File: src/rtl/mem_arbiter_if.sv
`default_nettype none
// ============================================================================
// Module   : mem_arbiter_if
// Brief    : CPU/DMA request ports and main-memory port of the memory arbiter.
// Revision : 1.0
// ============================================================================
interface mem_arbiter_if #(
  parameter int ADDR_W = 13,
  parameter int DATA_W = 18
) ();
  logic              cpu_req;
  logic              cpu_we;
  logic [ADDR_W-1:0] cpu_addr;
  logic [DATA_W-1:0] cpu_wdata;
  logic              cpu_gnt;
  logic              cpu_rvalid;
  logic [DATA_W-1:0] cpu_rdata;

  logic              dma_req;
  logic              dma_we;
  logic [ADDR_W-1:0] dma_addr;
  logic [DATA_W-1:0] dma_wdata;
  logic              dma_gnt;
  logic              dma_rvalid;
  logic [DATA_W-1:0] dma_rdata;

  logic              mem_en;
  logic              mem_we;
  logic [ADDR_W-1:0] mem_addr;
  logic [DATA_W-1:0] mem_wdata;
  logic [DATA_W-1:0] mem_rdata;

  // Arbiter side
  modport slave (
    input  cpu_req, cpu_we, cpu_addr, cpu_wdata,
    output cpu_gnt, cpu_rvalid, cpu_rdata,
    input  dma_req, dma_we, dma_addr, dma_wdata,
    output dma_gnt, dma_rvalid, dma_rdata,
    output mem_en, mem_we, mem_addr, mem_wdata,
    input  mem_rdata
  );

  // Requesters and memory side
  modport master (
    output cpu_req, cpu_we, cpu_addr, cpu_wdata,
    input  cpu_gnt, cpu_rvalid, cpu_rdata,
    output dma_req, dma_we, dma_addr, dma_wdata,
    input  dma_gnt, dma_rvalid, dma_rdata,
    input  mem_en, mem_we, mem_addr, mem_wdata,
    output mem_rdata
  );
endinterface
`default_nettype wire

File: src/rtl/mem_arbiter.sv
`default_nettype none
// ============================================================================
// Module   : mem_arbiter
// Brief    : Two-port round-robin arbiter sharing single-port main memory
//            between the CPU control path and the DMA/loader port.
// Revision : 1.0
// ============================================================================
module mem_arbiter #(
  parameter int ADDR_W = 13,
  parameter int DATA_W = 18
) (
  input  logic          clk,
  input  logic          reset,
  mem_arbiter_if.slave  bus
);

  typedef enum logic [1:0] {
    IDLE  = 2'd0,
    ISSUE = 2'd1,
    RESP  = 2'd2
  } state_t;

  state_t            r_state,     w_nextState;
  logic              r_ownerDma,  w_ownerDma;
  logic              r_lastDma,   w_lastDma;
  logic              r_memEn,     w_memEn;
  logic              r_memWe,     w_memWe;
  logic [ADDR_W-1:0] r_memAddr,   w_memAddr;
  logic [DATA_W-1:0] r_memWdata,  w_memWdata;
  logic              r_cpuGnt,    w_cpuGnt;
  logic              r_dmaGnt,    w_dmaGnt;
  logic              r_cpuRvalid, w_cpuRvalid;
  logic              r_dmaRvalid, w_dmaRvalid;
  logic [DATA_W-1:0] r_cpuRdata,  w_cpuRdata;
  logic [DATA_W-1:0] r_dmaRdata,  w_dmaRdata;
  logic              w_pickDma;

  // DMA wins when alone, or on a tie when the CPU was granted last
  assign w_pickDma = bus.dma_req & (~bus.cpu_req | ~r_lastDma);

  always_comb begin
    w_nextState = r_state;
    w_ownerDma  = r_ownerDma;
    w_lastDma   = r_lastDma;
    w_memEn     = 1'b0;
    w_memWe     = r_memWe;
    w_memAddr   = r_memAddr;
    w_memWdata  = r_memWdata;
    w_cpuGnt    = 1'b0;
    w_dmaGnt    = 1'b0;
    w_cpuRvalid = 1'b0;
    w_dmaRvalid = 1'b0;
    w_cpuRdata  = r_cpuRdata;
    w_dmaRdata  = r_dmaRdata;
    case (r_state)
      IDLE: begin
        if (bus.cpu_req || bus.dma_req) begin
          w_ownerDma  = w_pickDma;
          w_lastDma   = w_pickDma;
          w_memEn     = 1'b1;
          w_memWe     = w_pickDma ? bus.dma_we    : bus.cpu_we;
          w_memAddr   = w_pickDma ? bus.dma_addr  : bus.cpu_addr;
          w_memWdata  = w_pickDma ? bus.dma_wdata : bus.cpu_wdata;
          w_dmaGnt    = w_pickDma;
          w_cpuGnt    = ~w_pickDma;
          w_nextState = ISSUE;
        end
      end
      ISSUE: begin
        w_nextState = r_memWe ? IDLE : RESP;
      end
      RESP: begin
        if (r_ownerDma) begin
          w_dmaRdata  = bus.mem_rdata;
          w_dmaRvalid = 1'b1;
        end else begin
          w_cpuRdata  = bus.mem_rdata;
          w_cpuRvalid = 1'b1;
        end
        w_nextState = IDLE;
      end
      default: w_nextState = IDLE;
    endcase
  end

  always_ff @(posedge clk) begin
    if (reset) begin
      r_state     <= IDLE;
      r_ownerDma  <= 1'b0;
      r_lastDma   <= 1'b1;
      r_memEn     <= 1'b0;
      r_memWe     <= 1'b0;
      r_memAddr   <= '0;
      r_memWdata  <= '0;
      r_cpuGnt    <= 1'b0;
      r_dmaGnt    <= 1'b0;
      r_cpuRvalid <= 1'b0;
      r_dmaRvalid <= 1'b0;
      r_cpuRdata  <= '0;
      r_dmaRdata  <= '0;
    end else begin
      r_state     <= w_nextState;
      r_ownerDma  <= w_ownerDma;
      r_lastDma   <= w_lastDma;
      r_memEn     <= w_memEn;
      r_memWe     <= w_memWe;
      r_memAddr   <= w_memAddr;
      r_memWdata  <= w_memWdata;
      r_cpuGnt    <= w_cpuGnt;
      r_dmaGnt    <= w_dmaGnt;
      r_cpuRvalid <= w_cpuRvalid;
      r_dmaRvalid <= w_dmaRvalid;
      r_cpuRdata  <= w_cpuRdata;
      r_dmaRdata  <= w_dmaRdata;
    end
  end

  assign bus.cpu_gnt    = r_cpuGnt;
  assign bus.cpu_rvalid = r_cpuRvalid;
  assign bus.cpu_rdata  = r_cpuRdata;
  assign bus.dma_gnt    = r_dmaGnt;
  assign bus.dma_rvalid = r_dmaRvalid;
  assign bus.dma_rdata  = r_dmaRdata;
  assign bus.mem_en     = r_memEn;
  assign bus.mem_we     = r_memWe;
  assign bus.mem_addr   = r_memAddr;
  assign bus.mem_wdata  = r_memWdata;

endmodule
`default_nettype wire

File: src/flat_wrapper.sv
// flat-port wrapper written by rule: the top's interface ports become plain ports
module mem_arbiter_flat 
#(
  parameter int ADDR_W = 13,
  parameter int DATA_W = 18
)
  (clk, reset, bus_cpu_req, bus_cpu_we, bus_cpu_addr, bus_cpu_wdata, bus_cpu_gnt, bus_cpu_rvalid, bus_cpu_rdata, bus_dma_req, bus_dma_we, bus_dma_addr, bus_dma_wdata, bus_dma_gnt, bus_dma_rvalid, bus_dma_rdata, bus_mem_en, bus_mem_we, bus_mem_addr, bus_mem_wdata, bus_mem_rdata);
  mem_arbiter_if #(.ADDR_W(ADDR_W), .DATA_W(DATA_W)) bus_i ();
  input  logic clk;
  input  logic reset;
  input wire logic [$bits(bus_i.cpu_req)-1:0] bus_cpu_req;
  input wire logic [$bits(bus_i.cpu_we)-1:0] bus_cpu_we;
  input wire logic [$bits(bus_i.cpu_addr)-1:0] bus_cpu_addr;
  input wire logic [$bits(bus_i.cpu_wdata)-1:0] bus_cpu_wdata;
  output wire logic [$bits(bus_i.cpu_gnt)-1:0] bus_cpu_gnt;
  output wire logic [$bits(bus_i.cpu_rvalid)-1:0] bus_cpu_rvalid;
  output wire logic [$bits(bus_i.cpu_rdata)-1:0] bus_cpu_rdata;
  input wire logic [$bits(bus_i.dma_req)-1:0] bus_dma_req;
  input wire logic [$bits(bus_i.dma_we)-1:0] bus_dma_we;
  input wire logic [$bits(bus_i.dma_addr)-1:0] bus_dma_addr;
  input wire logic [$bits(bus_i.dma_wdata)-1:0] bus_dma_wdata;
  output wire logic [$bits(bus_i.dma_gnt)-1:0] bus_dma_gnt;
  output wire logic [$bits(bus_i.dma_rvalid)-1:0] bus_dma_rvalid;
  output wire logic [$bits(bus_i.dma_rdata)-1:0] bus_dma_rdata;
  output wire logic [$bits(bus_i.mem_en)-1:0] bus_mem_en;
  output wire logic [$bits(bus_i.mem_we)-1:0] bus_mem_we;
  output wire logic [$bits(bus_i.mem_addr)-1:0] bus_mem_addr;
  output wire logic [$bits(bus_i.mem_wdata)-1:0] bus_mem_wdata;
  input wire logic [$bits(bus_i.mem_rdata)-1:0] bus_mem_rdata;
  assign bus_i.cpu_req = bus_cpu_req;
  assign bus_i.cpu_we = bus_cpu_we;
  assign bus_i.cpu_addr = bus_cpu_addr;
  assign bus_i.cpu_wdata = bus_cpu_wdata;
  assign bus_cpu_gnt = bus_i.cpu_gnt;
  assign bus_cpu_rvalid = bus_i.cpu_rvalid;
  assign bus_cpu_rdata = bus_i.cpu_rdata;
  assign bus_i.dma_req = bus_dma_req;
  assign bus_i.dma_we = bus_dma_we;
  assign bus_i.dma_addr = bus_dma_addr;
  assign bus_i.dma_wdata = bus_dma_wdata;
  assign bus_dma_gnt = bus_i.dma_gnt;
  assign bus_dma_rvalid = bus_i.dma_rvalid;
  assign bus_dma_rdata = bus_i.dma_rdata;
  assign bus_mem_en = bus_i.mem_en;
  assign bus_mem_we = bus_i.mem_we;
  assign bus_mem_addr = bus_i.mem_addr;
  assign bus_mem_wdata = bus_i.mem_wdata;
  assign bus_i.mem_rdata = bus_mem_rdata;
  mem_arbiter #(.ADDR_W(ADDR_W), .DATA_W(DATA_W)) u_core (.clk(clk), .reset(reset), .bus(bus_i));
endmodule
File: config.mk
export PLATFORM = ihp-sg13g2
export DESIGN_NAME = mem_arbiter_flat
export DESIGN_NICKNAME = d
export VERILOG_FILES = /design/src/rtl/mem_arbiter_if.sv /design/src/rtl/mem_arbiter.sv /design/src/flat_wrapper.sv
export SDC_FILE = /design/constraint.sdc
export NUM_CORES = 1
export LEC_CHECK = 0
export BUFFER_PORTS_ARGS = -buffer_cell sg13g2_buf_1
export CORE_MARGIN = 24
export CORE_UTILIZATION = 50
export DETAILED_ROUTE_END_ITERATION = 8
export PLACE_DENSITY = 0.85
export SLEW_MARGIN = 20
export SYNTH_ARGS = -nofsm -noshare
export SYNTH_HDL_FRONTEND = slang
export SYNTH_SLANG_ARGS = --single-unit
export TNS_END_PERCENT = 30
File: constraint.sdc
create_clock -name clk -period 2.2 [get_ports clk]
set_input_delay 0.11 -clock clk [delete_from_list [all_inputs] [get_ports clk]]
set_output_delay 0.11 -clock clk [all_outputs]
set_load 0.02 [all_outputs]
After elaboration in Yosys (flattened, before gate mapping)
Cells that the tools add are included.
{ "totals": {"ff_bits": 77, "output_inout_bits": 73, "elab_cells": 42} }
{ "classes": {"muxes": 9, "eq_ne": 3, "bitwise_logic": 9, "reduce_logical": 8} }
{ "op_table": {"columns": ["operator", "count"], "rows": [
  ["$mux 18", 1],
  ["$mux 13", 1],
  ["$not 1->1", 7],
  ["$reduce_and 2->1", 3],
  ["$mux 1", 4],
  ["$mux 2", 2],
  ["$pmux 2 s2", 1],
  ["$reduce_or 2->1", 2],
  ["$reduce_or 3->1", 1],
  ["$eq 2x1->1 const B", 1],
  ["$eq 2x2->1 const B", 1],
  ["$logic_not 2->1", 1],
  ["$ne 2x1->1 const B", 1],
  ["$and 1x1->1", 1],
  ["$logic_or 1x1->1", 1],
  ["$or 1x1->1", 1]
]} }

Logic depth before layout (Yosys ltp)
Gate-level depths: netlist of the first run.
{ "logic_depth": {"word_depth": 4, "mapped_depth": 6, "ltp_nobuf": 3} }

Worst setup path before layout of the first run
No wires, ideal clock.
{ "synth_path": {"kind": "reg-to-reg", "start": "register u_core.r_state[1]", "end": "register u_core.r_dmaRdata[12] (netlist: u_core.bus.dma_rdata[12])", "t_arrival_ns": 0.694, "required_time_ns": 2.074, "setup_slack_ns": 1.379, "stages_incl_launch_ff": 6, "period_less_slack_ns": 0.821, "setup_time_ns": 0.126, "cell_sequence": "dfrbpq_1 -> nor2b_1 -> buf_2 -> buf_2 -> nand3_1 -> a21oi_1"} }
{ "synth_between": {"elab_chain_len": 2} }
{ "synth_lines": {"columns": ["element", "line_no", "rtl"], "rows": [
  ["start, declared", "mem_arbiter.sv:23", "state_t r_state, w_nextState;"],
  ["start signal, assigned", "mem_arbiter.sv:102", "r_state <= w_nextState;"],
  ["$eq 2x2->1", "mem_arbiter.sv:55", "case (r_state)"],
  ["$reduce_and 2->1 (no line)", null, null],
  ["end signal, assigned", "mem_arbiter.sv:114", "r_dmaRdata <= w_dmaRdata;"],
  ["end, declared", "mem_arbiter.sv:35", "logic [DATA_W-1:0] r_dmaRdata, w_dmaRdata;"]
]} }
No other way between the ends.
A chain may end at the register's enable or synchronous reset.

Worst setup path in the final report of the first run
{ "layout_path": {"start": "register u_core.r_state[1]", "end": "register u_core.r_memAddr[3] (netlist: u_core.bus.mem_addr[3])"} }
{ "layout_between": {"elab_chain_len": 2} }
{ "layout_lines": {"columns": ["element", "line_no", "rtl"], "rows": [
  ["$logic_not 2->1", "mem_arbiter.sv:55", null],
  ["$reduce_and 2->1 (no line)", null, null],
  ["end signal, assigned", "mem_arbiter.sv:107", "r_memAddr <= w_memAddr;"],
  ["end, declared", "mem_arbiter.sv:28", "logic [ADDR_W-1:0] r_memAddr, w_memAddr;"]
]} }
No other way between the ends.

==> results of run 1 <==
[stage by stage]
stage / utilization / instance area (µm²)
2_1_floorplan: - / 7880
3_3_place_gp: 0.626 / 8880
3_5_place_dp: 0.626 / 8880
4_1_cts: 0.713 / 10100
5_1_grt: 0.713 / 10100
6_report: 0.713 / 10100
[layout by cell type (no fill, tap or decap), drive strengths merged]
cell type	Yosys	routed
buf	52	241
dfrbpq	77	77
tiehi	1	77
a221oi	64	64
o21ai	52	52
dlygate4sd3	0	50
inv	35	38
a21oi	37	37
and2	33	33
nand3b	20	20
nand3	19	19
nand2	19	19
nor2	6	6
nand2b	2	2
nor3	2	2
nor4	2	2
or2	1	1
nor2b	1	1
[cells in the mapped netlist, types with 2 or more instances]
cell,number,area (µm²)
buf_2,20,181
o21ai_1,52,472
nand3b_1,20,254
buf_1,19,138
inv_1,34,185
nor2_1,5,36.3
nor4_1,2,21.8
a21oi_1,37,336
buf_16,3,136
buf_8,3,70.8
and2_1,33,299
nand3_1,19,172
nand2b_1,2,18.1
a221oi_1,64,929
nand2_1,18,131
buf_4,7,102
nor3_1,2,18.1
dfrbpq_1,77,3770
[path summary, 6_finish.rpt]
path | from | endpoint | slack [ns] | depth (start not counted)
setup / recovery | u_core.r_state[1] | u_core.bus.mem_addr[3] | 0.97 | 5
hold / removal | bus_cpu_addr[10] | u_core.bus.mem_addr[10] | 0.02 | 3
setup reg to reg | u_core.r_state[1] | u_core.bus.mem_addr[3] | 0.97 | 5
hold reg to reg | u_core.bus.dma_rdata[13] | u_core.bus.dma_rdata[13] | 0.30 | 2
[worst min-delay path, delay by kind of cell]
family	cells	cell delay, ns
AO/OA/AOI/OAI	2	0.14
buffers and inverters	1	0.06
[power by group through the flow]
stage	Combinational [mW]	Sequential (mW)	Clock, mW
finish	0.479	2.04	0.911
global route	0.528	2.05	0.993
CTS	0.468	2.04	0.924
detailed placement	0.413	2.06	0
global placement	0.401	2.05	0
floorplan	0.257	2.10	0
[registers in the layout, summed over array words and instances (netlist names)]
signal / count
u_core.bus.cpu_rvalid: 1
u_core.bus.dma_rvalid: 1
u_core.r_lastDma: 1
u_core.bus.cpu_rdata: 18
u_core.bus.dma_gnt: 1
u_core.bus.dma_rdata: 18
u_core.bus.cpu_gnt: 1
u_core.r_state: 2
u_core.bus.mem_wdata: 18
u_core.bus.mem_en: 1
u_core.r_ownerDma: 1
u_core.bus.mem_addr: 13
u_core.bus.mem_we: 1
[logic make-up (layout without fill, tap and decap cells)]
group           count (synthesis)  after routing
compound gates                153            153
simple gates                  105            105
buf+inv                        87            329
flops                          77             77
other cells                     1             77
[layout make-up]
class	instances	area (µm²)	share of cell area
Clock buffer	17	392	0.0388
Clock inverter	3	16.3	0.00162
Inverter	35	192	0.0190
Multi-Input combinational cell	258	2730	0.270
Sequential cell	77	3770	0.373
Tie cell	77	559	0.0553
Timing Repair Buffer	274	2440	0.242
[layer usage]
layer | routed length [µm] | vias up | GRT usage
Metal1 | - | 2155 | -
Metal2 | 10000 | 1961 | 0.241
Metal3 | 8390 | 178 | 0.140
Metal4 | 943 | 2 | 0.00425
Metal5 | 12 | - | 0
[repair_timing]
item | CTS | global route
setup buffers | 0 | 0
endpoints found under the hold margin | 65 | 0
hold buffers | 50 | 0
==> impl_metrics.ini, run 1 <==
[drt]
drt-total-wl_mm = 19.4
vias = 4296
wl_per_cell_um = 26.1
drtAntennaViolNets = 0
first_iter_violations = 320
via_per_inst = 5.80
firstDrtPassIters = 5
route.detailed.drc = 0

[synth]
yosysSeqAreaShare = 0.515
synth-simple-area-share = 0.135
synth_comb_area_leader = compound AO/OA/AOI/OAI gates
avgSynthCellArea_um2 = 17.3
yosys_warnings = 1
synthCells = 423
muxShareOfSynthArea = 0
synth-compound-area-share = 0.237
ys_seq_elements = 77
ys_types = 24
synthXorXnorAreaFrac = 0
syn-cell-area_um2 = 7330
synth_flop_cell = dfrbpq_1

[job]
maxCapViolations = 0

[cts]
cts_tree = built
clkTransAtPathRegs_ns = 0.03
clockBufferDepth = 2
h-tree-depth = 4
clock-root-buffer = buf_4
numCtsBuffers = 17
cts_sinks = 77
cts-resized-gates = 0
insertion_delay_ns = 0.33

[sta]
drv_fanout = 1
maxSlewViolCount = 0
timing.fmax_ghz = 0.811
min_period_over_period = 0.561
hold_violations = 0
tightestPinTransition_ns = 0.360
whs_ns = 0.0248
period_minus_slack_ns = 1.23
rsz0062_at_grt = false
finClkSkew_ns = 0.00864
worst_slack_ns = 0.966
setup_violations = 0
finalSetupTns_ns = 0
slew_headroom = 0.857

[global_route]
antenna_found_initial = 0
grt_overflow = 0
grt_pass1_wl_mm = 30.2
grtUsageTotal = 0.0934
first_global_vias = 4408
grt_start_max_net_pins = 17

[min_path]
hp-class = in -> reg

[critical_path]
worst-path-max-fanout = 8
worst_path_dominant_cell_family = buffers and inverters
cpMaxStageDelayCell = dfrbpq_1
cp-start-kind = flip-flop
required_ns = 2.38
cp_slowest_stage_delay_ns = 0.23
cp-end-kind = flip-flop
path_cells = or2_1 -> buf_1 -> buf_1 -> a221oi_1 -> a221oi_1
critical_path_class = reg -> reg
cp.arrival_ns = 1.41
timing.critical_path.buf_inv = 2

[finish]
fillers = 631
area_growth_pct = 37.9
drive_above_1_share = 0.0270
num_antenna_cells = 0
final_cells = 741
layout.nets = 826

[die]
core_area_um2 = 14200
start_util = 0.517
num_rows = 31
dieArea_um2 = 28600
well_tap_count = 0
ioPinCount = 159
die_h_um = 169
die_w_um = 169

[outcome]
status = finished with violations
violations = max-fanout violations

[placed_design]
dp_hpwl_mm = 14.8
gp_congestion = 0.591
dp_slack_ns = 0.883
io_buffer_count = 158
dp_cells = 671

[pwr]
switching_share = 0.197
report.power.total_mw = 3.43
p_sw_uw = 676
combPwrFrac = 0.140
p_leak_nw = 325
peakVddDrop_mv = 6.89
power.internal_mw = 2.75
p_per_area_nw_per_um2 = 339
power_frac_seq = 0.595
pwr-share-clk = 0.266
Power figures use the tool's default switching activity.
==> inputs of run 2 (changes only) <==
Clock period 2.2 ns to 1.28 ns, I/O delays scaled along.
==> run 2 against run 1 <==
  * The run still ends with max-fanout violations unresolved
  * Sequential cell count unchanged
  * Count of clock-buffer cells in the layout unchanged
  * Fmax increased by 8.0%
  * Largest cell class unchanged
  * Wire length increased by 1.6%
  * Critical endpoint is now u_core.bus.mem_addr[8]
  * Highest routed layer unchanged
  * First-iteration DRC count increased by 4.1%
  * Largest power group unchanged
==> impl_metrics.ini, run 2 (synthesized netlist as in run 1, its figures left out) <==
[outcome]
status = finished with violations
violations = max-fanout violations

[sta]
drv_fanout = 1
min_period_over_period = 0.893
worst_slack_ns = 0.137
tightestPinTransition_ns = 0.266
hold_violations = 0
finalSetupTns_ns = 0
whs_ns = 0.0748
slew_headroom = 0.894
finClkSkew_ns = 0.00527
setup_violations = 0
maxSlewViolCount = 0
timing.fmax_ghz = 0.875
rsz0062_at_grt = false
period_minus_slack_ns = 1.14

[finish]
final_common_cell = buf_1
layout.nets = 833
multiInputGateArea_um2 = 2730
num_antenna_cells = 0
final_cells = 748
fin_area_um2 = 10200
final_cell_mix = 227 x buf_1, 77 x dfrbpq_1, 77 x tiehi
drive_above_1_share = 0.0321
fillers = 629
area_growth_pct = 38.7
seq_area_um2 = 3770
post-route-util = 0.717

[critical_path]
required_ns = 1.45
cp_slowest_stage_delay_ns = 0.21
r2r_start = u_core.r_lastDma
cp-start-kind = flip-flop
cp.arrival_ns = 1.31
r2r-end = u_core.bus.mem_addr[8]
timing.critical_path.buf_inv = 2
worst-path-max-fanout = 8
reg2reg_depth = 5
worst_path_dominant_cell_family = buffers and inverters
critical_path_class = reg -> reg
r2r_setup_slack_ns = 0.14
cpMaxStageDelayCell = dfrbpq_1
cp-end-kind = flip-flop
path_cells = and2_1 -> buf_2 -> buf_1 -> o21ai_1 -> a221oi_1

[pwr]
p_per_area_nw_per_um2 = 581
p_leak_nw = 321
report.power.total_mw = 5.91
peakVddDrop_mv = 9.74

[drt]
wl_per_cell_um = 26.3
wl_metal2_mm = 9.94
route.detailed.drc = 0
via_per_inst = 5.76
vias = 4307
drt-total-wl_mm = 19.7
metal4_length_mm = 1.05
drtAntennaViolNets = 0
first_iter_violations = 333
dr_wl_metal3_mm = 8.65
firstDrtPassIters = 5

[global_route]
grt_pass1_wl_mm = 30.0
first_global_vias = 4282
grtUsageTotal = 0.0933
grt_overflow = 0
antenna_found_initial = 0
grt_start_max_net_pins = 17

[min_path]
min_path_cells = 4
hp-class = in -> reg
min-delay-start = bus_dma_wdata[7]
hold_end = u_core.bus.mem_wdata[7]

[cts]
insertion_delay_ns = 0.33
cts_sinks = 77
cts_tree = built
clock-root-buffer = buf_4
clkTransAtPathRegs_ns = 0.04
hold_buffers = 50
postCtsSetupBuffers = 0
numCtsBuffers = 17
h-tree-depth = 4
clockBufferDepth = 2
cts-resized-gates = 0

[placed_design]
dp_hpwl_mm = 15.0
dp_slack_ns = 0.170
placed_cell_area_um2 = 8930
io_buffer_count = 158
dp_cells = 678
gp_congestion = 0.598

[die]
die_w_um = 169
dieArea_um2 = 28600
ioPinCount = 159
core_area_um2 = 14200
num_rows = 31
well_tap_count = 0
die_h_um = 169
start_util = 0.517

[job]
maxCapViolations = 0
run 2: cell count changes in the layout (fill, tap and decap cells not counted):
cell | previous run | this run
buf_1 | 224 | 227
buf_2 | 0 | 4
run 2: where the power goes:
part	switching, mW	total, mW	internal [mW]
sequential	0.0594	3.51	3.45
combinational	0.489	0.828	0.339
clock	0.622	1.57	0.948
total	1.17	5.91	4.73
run 2: layer usage:
metal,share of wire,global-route usage,vias up
Metal3,0.44,0.144,221
Metal2,0.50,0.239,1918
Metal4,0.053,0.00142,2
Metal5,0.0022,0,-
Metal1,-,-,2166
run 2: how the worst max path moves through the flow:
stage,cells past startpoint,slack [ns],end,from
after floorplan,5,0.46,u_core.bus.dma_rdata[12],u_core.r_state[1]
after global placement,4,0.23,u_core.bus.dma_rdata[6],u_core.r_state[1]
after detailed placement,6,0.17,u_core.bus.mem_wdata[5],bus_dma_req
after CTS,4,0.17,u_core.bus.cpu_rdata[10],u_core.r_state[1]
after global routing,4,0.06,u_core.bus.mem_addr[8],u_core.r_state[1]
final,5,0.14,u_core.bus.mem_addr[8],u_core.r_lastDma
run 2: area by class of cell:
cell class / count / area share
tie cells: 77 / 0.0550
clock inverters: 3 / 0.00161
multi-input cells: 258 / 0.268
inverters: 35 / 0.0189
flip-flops and latches: 77 / 0.371
repair buffers: 281 / 0.246
clock buffers: 17 / 0.0386
run 2: worst register-to-register path, stage by stage, from the launching register on:
cell	delay (ns)
dfrbpq_1	0.21
and2_1	0.21
buf_2	0.16
buf_1	0.13
o21ai_1	0.08
a221oi_1	0.19
